===== config.mk =====
export PLATFORM = ihp-sg13g2
export DESIGN_NAME = pipe_rr_arbiter_flat
export DESIGN_NICKNAME = d
export VERILOG_FILES = /design/src/rtl/pipe_rr_arbiter_if.sv /design/src/rtl/pipe_rr_arbiter.sv /design/src/flat_wrapper.sv
export SDC_FILE = /design/constraint.sdc
export NUM_CORES = 1
export LEC_CHECK = 0
export ABC_CLOCK_PERIOD_IN_PS = 2600
export BUFFER_PORTS_ARGS = -buffer_cell sg13g2_buf_2
export CAP_MARGIN = 25
export CORE_MARGIN = 20
export CORE_UTILIZATION = 50
export CTS_BUF_LIST = sg13g2_buf_8 sg13g2_buf_16
export DETAILED_ROUTE_END_ITERATION = 16
export PLACE_DENSITY = 0.88
export SYNTH_ARGS = -nofsm -noshare
export SYNTH_HDL_FRONTEND = slang
export SYNTH_SLANG_ARGS = --single-unit

===== constraint.sdc =====
create_clock -name clk -period 2.6 [get_ports clk]
set_clock_uncertainty 0.15 [all_clocks]
set_input_delay 0.52 -clock clk [delete_from_list [all_inputs] [get_ports clk]]
set_output_delay 0.52 -clock clk [all_outputs]
set_load 0.01 [all_outputs]

===== src/rtl/pipe_rr_arbiter_if.sv =====
// pipe_rr_arbiter_if
// Bundles the requester-side and downstream-side stream signals of the
// round-robin pipeline merge stage.
//   in_valid  [NUM_REQ]        per-requester valid, bit i = requester i
//   in_ready  [NUM_REQ]        per-requester ready, one-hot or zero
//   in_data   [NUM_REQ*WIDTH]  requester i word at [i*WIDTH +: WIDTH]
//   out_valid                  output register holds a word
//   out_ready                  downstream accepts the word this cycle
//   out_data  [WIDTH]          registered word
//   out_id    [IDW]            source requester of out_data
// Modports: slave = the arbiter stage, master = the surrounding environment.
interface pipe_rr_arbiter_if #(
  parameter int NUM_REQ = 4,
  parameter int WIDTH   = 32
);
  localparam int IDW = $clog2(NUM_REQ);

  logic [NUM_REQ-1:0]       in_valid;
  logic [NUM_REQ-1:0]       in_ready;
  logic [NUM_REQ*WIDTH-1:0] in_data;
  logic                     out_valid;
  logic                     out_ready;
  logic [WIDTH-1:0]         out_data;
  logic [IDW-1:0]           out_id;

  modport slave (
    input  in_valid, in_data, out_ready,
    output in_ready, out_valid, out_data, out_id
  );

  modport master (
    output in_valid, in_data, out_ready,
    input  in_ready, out_valid, out_data, out_id
  );
endinterface


===== src/rtl/pipe_rr_arbiter.sv =====
// pipe_rr_arbiter
// Merges NUM_REQ valid/ready producers into one registered output stream.
// A combinational round-robin scan starting at ptr picks one valid requester;
// its word and index load into a single-entry output register whenever that
// register is empty or being drained, giving one word per cycle throughput.
// Ports:
//   clk  rising-edge clock
//   rst  asynchronous active-high reset
//   bus  pipe_rr_arbiter_if.slave (in_valid/in_ready/in_data,
//        out_valid/out_ready/out_data/out_id)
module pipe_rr_arbiter #(
  parameter int NUM_REQ = 4,
  parameter int WIDTH   = 32
) (
  input  logic                clk,
  input  logic                rst,
  pipe_rr_arbiter_if.slave    bus
);
  localparam int IDW = $clog2(NUM_REQ);

  logic               out_valid_q;
  logic [WIDTH-1:0]   out_data_q;
  logic [IDW-1:0]     out_id_q;
  logic [IDW-1:0]     ptr;

  logic               accept;
  logic               found;
  logic [IDW-1:0]     gnt;
  logic [NUM_REQ-1:0] ready;
  logic               in_xfer;

  assign accept = !out_valid_q || bus.out_ready;

  // Scan from the highest offset down so the lowest offset from ptr, i.e. the
  // first valid requester at or after ptr, is the one left in gnt.
  always_comb begin
    int idx;
    idx   = 0;
    gnt   = '0;
    found = 1'b0;
    for (int k = NUM_REQ - 1; k >= 0; k--) begin
      idx = int'(ptr) + k;
      if (idx >= NUM_REQ) idx = idx - NUM_REQ;
      if (bus.in_valid[idx]) begin
        gnt   = IDW'(idx);
        found = 1'b1;
      end
    end
  end

  // Ready is gated by rst so nothing looks accepted while the stage is held in
  // reset (the register reads empty then, which alone would open accept).
  always_comb begin
    ready = '0;
    for (int i = 0; i < NUM_REQ; i++) begin
      ready[i] = accept && found && !rst && (gnt == IDW'(i)) && bus.in_valid[i];
    end
  end

  assign in_xfer = |ready;

  always_ff @(posedge clk or posedge rst) begin
    if (rst) begin
      out_valid_q <= 1'b0;
      out_data_q  <= '0;
      out_id_q    <= '0;
      ptr         <= '0;
    end else if (in_xfer) begin
      out_valid_q <= 1'b1;
      out_data_q  <= bus.in_data[int'(gnt)*WIDTH +: WIDTH];
      out_id_q    <= gnt;
      ptr         <= (gnt == IDW'(NUM_REQ - 1)) ? '0 : gnt + IDW'(1);
    end else if (bus.out_ready) begin
      out_valid_q <= 1'b0;
    end
  end

  assign bus.in_ready  = ready;
  assign bus.out_valid = out_valid_q;
  assign bus.out_data  = out_data_q;
  assign bus.out_id    = out_id_q;
endmodule


===== src/flat_wrapper.sv =====
// flat-port wrapper written by rule: the top's interface ports become plain ports
module pipe_rr_arbiter_flat 
#(
  parameter int NUM_REQ = 4,
  parameter int WIDTH   = 32
)
  (clk, rst, bus_in_valid, bus_in_data, bus_out_ready, bus_in_ready, bus_out_valid, bus_out_data, bus_out_id);
  pipe_rr_arbiter_if #(.NUM_REQ(NUM_REQ), .WIDTH(WIDTH)) bus_i ();
  input  logic clk;
  input  logic rst;
  input wire logic [$bits(bus_i.in_valid)-1:0] bus_in_valid;
  input wire logic [$bits(bus_i.in_data)-1:0] bus_in_data;
  input wire logic [$bits(bus_i.out_ready)-1:0] bus_out_ready;
  output wire logic [$bits(bus_i.in_ready)-1:0] bus_in_ready;
  output wire logic [$bits(bus_i.out_valid)-1:0] bus_out_valid;
  output wire logic [$bits(bus_i.out_data)-1:0] bus_out_data;
  output wire logic [$bits(bus_i.out_id)-1:0] bus_out_id;
  assign bus_i.in_valid = bus_in_valid;
  assign bus_i.in_data = bus_in_data;
  assign bus_i.out_ready = bus_out_ready;
  assign bus_in_ready = bus_i.in_ready;
  assign bus_out_valid = bus_i.out_valid;
  assign bus_out_data = bus_i.out_data;
  assign bus_out_id = bus_i.out_id;
  pipe_rr_arbiter #(.NUM_REQ(NUM_REQ), .WIDTH(WIDTH)) u_core (.clk(clk), .rst(rst), .bus(bus_i));
endmodule

==> results of run 1 <==
[cell type report]
| type | instances | area share (%) |
|---|---|---|
| Clock buffer | 9 | 3.22 |
| Inverter | 71 | 5.94 |
| Multi-Input combinational cell | 207 | 33.9 |
| Clock inverter | 3 | 0.247 |
| Sequential cell | 37 | 27.5 |
| Timing Repair Buffer | 223 | 29.3 |
[logic make-up after synthesis]
family / synth area share [%]
buffers and inverters: 15.5
AND/OR/NAND/NOR: 14.1
AO/OA/AOI/OAI: 32.6
flip-flops: 37.9
[per-layer routing]
layer | part of all wire (%) | wire, um
Metal2 | 50 | 7790
Metal3 | 45 | 7020
Metal4 | 4.6 | 714
Metal5 | 0 | 0
[placed cells by master (no fill, tap or decap)]
master,synthesis,final
buf_8,6,9
buf_2,11,174
nand2b_1,4,4
a22oi_1,34,34
or3_1,1,1
nor3_2,1,1
a21o_1,1,1
buf_1,15,49
nor2b_2,1,1
nor2b_1,3,3
nand2_1,5,5
nor2_2,1,1
a21oi_1,41,41
dfrbpq_1,37,37
inv_1,70,73
and2_1,4,4
nor2_1,6,6
nor3_1,4,4
o21ai_1,36,36
inv_4,1,1
a221oi_1,33,33
and3_1,32,32
[power by group through the flow]
stage          Combinational, uW  Clock [uW]  Sequential (uW)
5_1_grt                      726         439             1000
3_3_place_gp                 632           0              997
3_5_place_dp                 653           0             1000
6_report                     657         411              996
2_1_floorplan                360           0             1030
4_1_cts                      656         421              996
[critical path, delay by kind of cell]
kind,cells,cell delay (ps)
AND/OR/NAND/NOR,4,640
AO/OA/AOI/OAI,1,100
buffers and inverters,2,180
[registers in the layout, summed over array words and instances, names as in the netlist]
signal,flops
u_core.bus.out_id,2
u_core.bus.out_data,32
u_core.ptr,2
u_core.bus.out_valid,1
[stage by stage]
stage / worst slack, ps / cells / hold WS [ps] / instance area, sq um / utilization [%]
2_1_floorplan: 745 / 347 / 138 / 4790 / -
3_3_place_gp: 542 / 538 / 131 / 6370 / 69.2
3_5_place_dp: 524 / 538 / 138 / 6370 / 69.2
4_1_cts: 523 / 550 / 140 / 6600 / 71.7
5_1_grt: 434 / 550 / 147 / 6600 / 71.7
6_report: 492 / 550 / 145 / 6600 / 71.7
[worst min-delay path by stage]
stage / endpoint / cells past startpoint / from / slack, ps
global route: u_core.bus.out_id[1] / 2 / u_core.bus.out_id[1] / 150
CTS: u_core.bus.out_id[1] / 2 / u_core.bus.out_id[1] / 140
detailed placement: u_core.bus.out_id[1] / 2 / u_core.bus.out_id[1] / 140
finish: u_core.bus.out_id[1] / 2 / u_core.bus.out_id[1] / 140
global placement: u_core.bus.out_id[1] / 2 / u_core.bus.out_id[1] / 130
floorplan: u_core.bus.out_id[1] / 2 / u_core.bus.out_id[1] / 140
==> reports/results.ini, run 1 <==
[run_status]
status=finished, final reports clean

[place]
portBuffers=173
dpl.hpwl_um=13200
place_congestion=0.633

[timing]
drv_fanout=0
setup_viol=0
tightest_slew_ps=367
drv_slew=0
post-route-period-util_pct=81.1
min_period_ps=2110
max_freq_mhz=474
rsz0062_at_grt=no
fin_setup_tns_ps=0
slew_headroom_pct=85.4
finalHoldViolations=0

[power]
ir_drop_v=0.00417
power_switching_uw=574
power_frac_clock_pct=19.9
sw_frac_of_total_pct=27.8
leakagePower_uw=0.203
power_density_mw_per_mm2=313
seq_power_share_pct=48.3
p_total_uw=2060
internal-power_uw=1490
combPwrFrac_pct=31.8

[global_routing]
grt_overflow_total=0
antenna_found_initial=0
track_usage_pct=11.1
use_metal4_pct=0.537
grtUsagemetal2_pct=27.3
grt_max_degree=9
top_usage_layer=Metal2
grt_pass1_wl_um=23400
grt_pass1_vias=3342
use_metal3_pct=17.7

[cts]
htree_levels=3
cts_sinks=37
hold_buffers=0
cts.clk_slew.worst_paths_ps=30
clk_path_buf_depth=2
cts_root_buf=buf_8
cts_setup_buffers=0
ctsResizeCount=0
cts_tree=done
clock_latency_ps=170
cts_buffers=9

[finish]
regArea_sq_mm=0.00181
layout-area-overhead-vs-synth_pct=37.8
nNetsFinal=684
drive_gt1_share_pct=34.0
fillers=477
diodes=0
multiInputGateArea_sq_mm=0.00224

[setup_path]
start_kind=input port
path_cells=buf_2, nand2b_1, a21oi_1, or3_1, nor2_1, and2_1, buf_2
crit_required_ps=1930
crit_top_cell=buf_2
cpPeakStageDelay_ps=270
critPathCaptureType=output port
critPathArrivalTime_ps=1440
rrSetupSlack_ps=730
r2r-start=u_core.ptr[1]
ff2ff_path_depth=9
crit_path_start=bus_in_valid[0]
slowest_stage=or3_1
crit_path_max_fanout=8
path_class=input port to output port
crit_end=bus_in_ready[1]
rr_endpoint=u_core.bus.out_data[14]

[die]
coreArea_sq_mm=0.00921
taps=0
io_pins=174
die_y_um=138
fp.dieW_um=138
start_util_pct=52.0
rows=25
die-area_sq_mm=0.0190

[drt]
wire_per_inst_um=28.2
drtIter0Drc=277
dr.pass1.iters=4
vias=3292
ant_nets=0
drc_errors=0
finalWirelength_um=15500
viasPerCell=5.99

[logic_synthesis]
synth_flop_cell=dfrbpq_1
synth-seq-cells=37
synthTopCellsByCount=70 x inv_1, 41 x a21oi_1, 37 x dfrbpq_1, 36 x o21ai_1, 34 x a22oi_1
ys_types=22
yosysTopAreaCellShare_pct=37.9
yosysSeqAreaShare_pct=37.9
netlist_area_sq_mm=0.00479
synth.most_common_cell=inv_1
syn_nets=482
ys_warn_count=1
syn_avg_cell_area_sq_um=13.8
synth_area_leaders=dfrbpq_1 38%, a221oi_1 10%, and3_1 8.5%
synth_area_leader_cell=dfrbpq_1
synthCells=347

[hold_path]
hold_path.class=flip-flop to flip-flop

[flow_run]
cap_violations=0

(Power assumes the default switching activity.)
==> run 2, diff against run 1 <==
--- a/config.mk
+++ b/config.mk
@@ -5,14 +5,14 @@
 export SDC_FILE = /design/constraint.sdc
 export NUM_CORES = 1
 export LEC_CHECK = 0
-export ABC_CLOCK_PERIOD_IN_PS = 2600
+export ABC_CLOCK_PERIOD_IN_PS = 2070
 export BUFFER_PORTS_ARGS = -buffer_cell sg13g2_buf_2
 export CAP_MARGIN = 25
 export CORE_MARGIN = 20
-export CORE_UTILIZATION = 50
+export CORE_UTILIZATION = 47
 export CTS_BUF_LIST = sg13g2_buf_8 sg13g2_buf_16
 export DETAILED_ROUTE_END_ITERATION = 16
-export PLACE_DENSITY = 0.88
+export PLACE_DENSITY = 0.83
 export SYNTH_ARGS = -nofsm -noshare
 export SYNTH_HDL_FRONTEND = slang
 export SYNTH_SLANG_ARGS = --single-unit
==> constraint.sdc (replaced) <==
create_clock -name clk -period 2.07 [get_ports clk]
set_clock_uncertainty 0.15 [all_clocks]
set_input_delay 0.414 -clock clk [delete_from_list [all_inputs] [get_ports clk]]
set_output_delay 0.414 -clock clk [all_outputs]
set_load 0.01 [all_outputs]
==> run 2 against run 1 <==
  * Hold slack gained 2.4 ps
  * Core utilization shrank 1.4 points
  * Final cell count increased by 0.73%
  * Flip-flop and latch count unchanged
  * Critical path type is now flip-flop to output port
  * Register-to-register slack got worse by 560 ps
  * First-iteration DRC count shrank 8.3%
  * Via count is 0.30% lower
  * Die area up 4.5%
==> reports/results.ini, run 2 (synthesis gave the netlist of run 1 again) <==
[run_status]
status=finished, final reports clean  ; unchanged

[global_routing]
grt_pass1_wl_um=23200  ; was 23400 um
track_usage_pct=10.6  ; was 11.1%
antenna_found_initial=0  ; unchanged
grt_pass1_vias=3402  ; was 3342
grt_max_degree=9  ; unchanged
grt_overflow_total=0  ; unchanged

[cts]
ctsResizeCount=0  ; unchanged
clock_latency_ps=170  ; about the same
cts_buffers=9  ; unchanged
cts_setup_buffers=0  ; unchanged
cts_tree=done  ; unchanged
htree_levels=3  ; unchanged
hold_buffers=0  ; unchanged
cts.clk_slew.worst_paths_ps=30  ; about the same
cts_sinks=37  ; unchanged
clk_path_buf_depth=2  ; unchanged
cts_root_buf=buf_8  ; unchanged

[timing]
setup_viol=0  ; unchanged
slew_headroom_pct=81.0  ; was 85.4%
drv_fanout=0  ; unchanged
drv_slew=0  ; unchanged
fin_setup_tns_ps=0  ; unchanged
max_freq_mhz=509
min_period_ps=1970
tightest_slew_ps=477  ; was 367 ps
post-route-period-util_pct=95.0
finalHoldViolations=0  ; unchanged
rsz0062_at_grt=no  ; unchanged

[setup_path]
path_cells=buf_1, nor2_1, a221oi_1, nand2_1, nor3_1, buf_2  ; was buf_2, nand2b_1, a21oi_1, or3_1, nor2_1, and2_1, buf_2
crit_required_ps=1510  ; was 1930 ps
crit_family=simple AND/OR/NAND/NOR gates  ; unchanged
cpPeakStageDelay_ps=330  ; was 270 ps
r2r-start=u_core.ptr[1]  ; unchanged
slowest_stage=a221oi_1  ; was or3_1
crit_buf_inv=2  ; unchanged
rrSetupSlack_ps=170  ; was 730 ps
critPathCaptureType=output port  ; unchanged
start_kind=flip-flop  ; was input port
crit_path_start=u_core.ptr[1]  ; was bus_in_valid[0]
critPathArrivalTime_ps=1400  ; was 1440 ps
path_class=flip-flop to output port  ; was input port to output port
crit_path_max_fanout=8  ; unchanged

[die]
coreArea_sq_mm=0.00948  ; was 0.00921 sq mm
die_y_um=141  ; was 138 um
start_util_pct=50.5  ; was 52.0%
io_pins=174  ; unchanged
die-area_sq_mm=0.0199  ; was 0.0190 sq mm
taps=0  ; unchanged
rows=25  ; unchanged
fp.dieW_um=141  ; was 138 um

[finish]
mostFrequentLayoutCell=buf_2  ; unchanged
fin_cells=554  ; was 550
multiInputGateArea_sq_mm=0.00224  ; unchanged
final_util_pct=70.3  ; was 71.7%
nNetsFinal=688  ; was 684
fillers=511  ; was 477
layout-area-overhead-vs-synth_pct=39.2  ; was 37.8%
final_cell_mix=176 x buf_2, 73 x inv_1, 49 x buf_1  ; was 174 x buf_2, 73 x inv_1, 49 x buf_1
largest_register_ffs=32  ; unchanged
diodes=0  ; unchanged
fin_area_sq_mm=0.00667  ; was 0.00660 sq mm
drive_gt1_share_pct=34.5  ; was 34.0%
regArea_sq_mm=0.00181  ; unchanged

[drt]
drt-metal2-wl_um=8020  ; was 7790 um
wl_metal3_um=7330  ; was 7020 um
viasPerCell=5.92  ; was 5.99
drtIter0Drc=254  ; was 277
wire_per_inst_um=28.6  ; was 28.2 um
drc_errors=0  ; unchanged
finalWirelength_um=15900  ; was 15500 um
wl_metal4_um=498  ; was 714 um
vias=3282  ; was 3292
dr.pass1.iters=4  ; unchanged
ant_nets=0  ; unchanged

[place]
place_congestion=0.615  ; was 0.633
dp_cells=542  ; was 538
dpl.hpwl_um=13500  ; was 13200 um
portBuffers=173  ; unchanged
place_area_sq_mm=0.00644  ; was 0.00637 sq mm

[power]
power_density_mw_per_mm2=394  ; was 313 mW/mm^2
leakagePower_uw=0.215  ; was 0.203 uW
ir_drop_v=0.00376  ; was 0.00417 V

[hold_path]
hold_path.class=flip-flop to flip-flop  ; unchanged
min_from=u_core.bus.out_data[28]  ; was u_core.bus.out_id[1]

[flow_run]
cap_violations=0  ; unchanged

==> run 2: changes by cell type in the layout (fill, tap and decap cells not counted), sizes merged <==
cell	before	now
buf	232	236
==> run 2: worst paths after layout <==
| path | to | depth (start not counted) |
|---|---|---|
| min reg2reg | u_core.bus.out_data[28] | 2 |
| max reg2reg | u_core.bus.out_data[13] | 9 |
| max | bus_in_ready[2] | 6 |
| min | u_core.bus.out_data[28] | 2 |
| max in group asynchronous | u_core.bus.out_data[26] | 4 |
| min in group asynchronous | u_core.bus.out_data[1] | 2 |
==> run 2: routing by layer <==
layer	vias to the layer above	share of wire, %	track usage (%)
Metal1	1673	-	-
Metal2	1486	51	26.5
Metal3	119	46	17.1
Metal4	4	3.1	0.0712
Metal5	-	0.044	0
==> run 2: tightest hold or removal path: stages, from the launching register on <==
cell	delay, ps
dfrbpq_1	170
inv_1	30
a22oi_1	50
==> run 2: final cells by class <==
| type | instances | area share, % |
|---|---|---|
| Multi-Input combinational cell | 207 | 33.5 |
| Timing Repair Buffer | 227 | 30.0 |
| Sequential cell | 37 | 27.2 |
| Inverter | 71 | 5.88 |
| Clock buffer | 9 | 3.18 |
| Clock inverter | 3 | 0.245 |
==> run 2: metrics by stage <==
stage,power (uW),setup slack (ps),hold WS [ps]
after CTS,2640,123,145
final,2630,104,147
after floorplan,1740,427,138
after global routing,2760,45.6,159
after detailed placement,2110,140,136
after global placement,2070,198,132
==> run 2: power breakdown <==
| group | internal, uW | switching (uW) | total, uW |
|---|---|---|---|
| sequential | 1190 | 66.3 | 1260 |
| combinational | 373 | 478 | 852 |
| clock | 323 | 199 | 522 |
==> run 3, diff against run 2 <==
--- a/config.mk
+++ b/config.mk
@@ -6,7 +6,7 @@
 export NUM_CORES = 1
 export LEC_CHECK = 0
 export ABC_CLOCK_PERIOD_IN_PS = 2070
-export BUFFER_PORTS_ARGS = -buffer_cell sg13g2_buf_2
+export BUFFER_PORTS_ARGS = -buffer_cell sg13g2_buf_1
 export CAP_MARGIN = 25
 export CORE_MARGIN = 20
 export CORE_UTILIZATION = 47
==> run 3 against run 2 <==
  * Design area is 5.1% lower
  * Critical endpoint is now bus_in_ready[1]
  * Power is 3.6% lower
  * Critical path depth is 1 higher
  * Largest cell class unchanged
  * First-iteration DRC count is 8.7% higher
  * Clock-buffer cell count stayed put
  * Routed wire length is 5.2% lower
  * Hold slack worse by 5.2 ps
  * Combinational power is 9.9% lower
  * Critical path type is now input port to output port
  * Flip-flop and latch count stayed put
  * Sequential power hardly changed
  * Via count is 1.7% lower
  * Final cell count stayed put
==> reports/results.ini, run 3 (synthesis gave the netlist of run 1 again) <==
[finish]
largest_register_ffs=32  ; unchanged
diodes=0  ; unchanged
nNetsFinal=688  ; unchanged
drive_gt1_share_pct=3.07  ; was 34.5%
fin_area_sq_mm=0.00633  ; was 0.00667 sq mm
layout-area-overhead-vs-synth_pct=32.1  ; was 39.2%
final_cell_mix=223 x buf_1, 73 x inv_1, 41 x a21oi_1  ; was 176 x buf_2, 73 x inv_1, 49 x buf_1
mostFrequentLayoutCell=buf_1  ; was buf_2
final_util_pct=66.8  ; was 70.3%

[drt]
viasPerCell=5.82  ; was 5.92
vias=3227  ; was 3282
wire_per_inst_um=27.1  ; was 28.6 um
drc_errors=0  ; unchanged
dr.pass1.iters=5  ; was 4
finalWirelength_um=15000  ; was 15900 um
ant_nets=0  ; unchanged
drtIter0Drc=276  ; was 254

[global_routing]
antenna_found_initial=0  ; unchanged
grt_overflow_total=0  ; unchanged
grt_pass1_wl_um=22400  ; was 23200 um
grt_pass1_vias=3257  ; was 3402
track_usage_pct=10.1  ; was 10.6%
grt_max_degree=9  ; unchanged

[setup_path]
path_class=input port to output port  ; was flip-flop to output port
critPathCaptureType=output port  ; unchanged
crit_path_max_fanout=8  ; unchanged
start_kind=input port  ; was flip-flop
critPathArrivalTime_ps=1380  ; was 1400 ps
crit_required_ps=1510  ; about the same

[die]
rows=25  ; unchanged
die_y_um=141  ; unchanged
start_util_pct=50.5  ; unchanged
die-area_sq_mm=0.0199  ; unchanged
coreArea_sq_mm=0.00948  ; unchanged
io_pins=174  ; unchanged
taps=0  ; unchanged
fp.dieW_um=141  ; unchanged

[place]
place_area_sq_mm=0.00610  ; was 0.00644 sq mm
place_congestion=0.618  ; was 0.615
portBuffers=173  ; unchanged
dpl.hpwl_um=13000  ; was 13500 um

[timing]
max_freq_mhz=514  ; was 509 MHz
fin_setup_tns_ps=0  ; unchanged
finalHoldViolations=0  ; unchanged
setup_viol=0  ; unchanged
drv_fanout=0  ; unchanged
drv_slew=0  ; unchanged
slew_headroom_pct=91.3  ; was 81.0%
post-route-period-util_pct=94.0  ; was 95.0%
min_period_ps=1940  ; was 1970 ps
tightest_slew_ps=219  ; was 477 ps
rsz0062_at_grt=no  ; unchanged

[run_status]
status=finished, final reports clean  ; unchanged

[hold_path]
hold_path.class=flip-flop to flip-flop  ; unchanged

[cts]
clock_latency_ps=170  ; about the same
cts_buffers=9  ; unchanged
cts_setup_buffers=0  ; unchanged
hold_buffers=0  ; unchanged
ctsResizeCount=0  ; unchanged
cts_sinks=37  ; unchanged
htree_levels=3  ; unchanged
cts_tree=done  ; unchanged
clk_path_buf_depth=2  ; unchanged
cts_root_buf=buf_8  ; unchanged
cts.clk_slew.worst_paths_ps=30  ; about the same

[power]
ir_drop_v=0.00421  ; was 0.00376 V
leakagePower_uw=0.229  ; was 0.215 uW
power_density_mw_per_mm2=401  ; was 394 mW/mm^2

[flow_run]
cap_violations=0  ; unchanged

[run 3: changes by cell type in the layout (fill, tap and decap cells not counted)]
cell   before  now
buf_2     176    3
buf_4       0    1
buf_1      49  223
buf_8      11    9
[run 3: layer usage]
layer / track usage [%] / up-vias / part of all wire, % / wire length [um]
Metal2: 25.5 / 1438 / 51 / 7620
Metal4: 0.0475 / 0 / 3.6 / 542
Metal3: 16.1 / 113 / 46 / 6860
Metal5: 0 / - / 0 / 0
Metal1: - / 1676 / - / -
[run 3: critical path, stage by stage]
cell     delay, ps
buf_1          150
nor2_1          90
a21oi_1        100
nand2_1        190
nor2_1         210
and2_1         130
buf_1           90
[run 3: area by class of cell]
class                      count  area (sq um)
fill                         509          3150
multi-input combinational    207          2240
sequential                    37          1810
timing repair buffer         227          1660
inverter                      71           392
clock buffer                   9           212
clock inverter                 3          16.3
[run 3: final timing paths]
check / cells after the start / from / to / slack [ps]
max: 7 / bus_in_valid[0] / bus_in_ready[1] / 130
min: 2 / u_core.bus.out_id[1] / u_core.bus.out_id[1] / 140
max reg2reg: 9 / u_core.ptr[1] / u_core.bus.out_data[19] / 270
min reg2reg: 2 / u_core.bus.out_id[1] / u_core.bus.out_id[1] / 140
max in group asynchronous: 4 / rst / u_core.bus.out_data[19] / 940
min in group asynchronous: 2 / rst / u_core.bus.out_data[4] / 430
[run 3: power by group]
part           switching, uW  total, uW  internal (uW)
clock network            192        515            323
registers               62.4       1250           1190
logic                    463        768            305
total                    717       2540           1820
[run 3: metrics by stage]
step	total power, uW	worst slack, ps	instances	hold WS, ps
4_1_cts	2550	154	554	142
6_report	2540	125	554	142
3_5_place_dp	2030	135	542	134
3_3_place_gp	2000	198	542	125
2_1_floorplan	1740	427	347	138
5_1_grt	2670	59.9	554	159
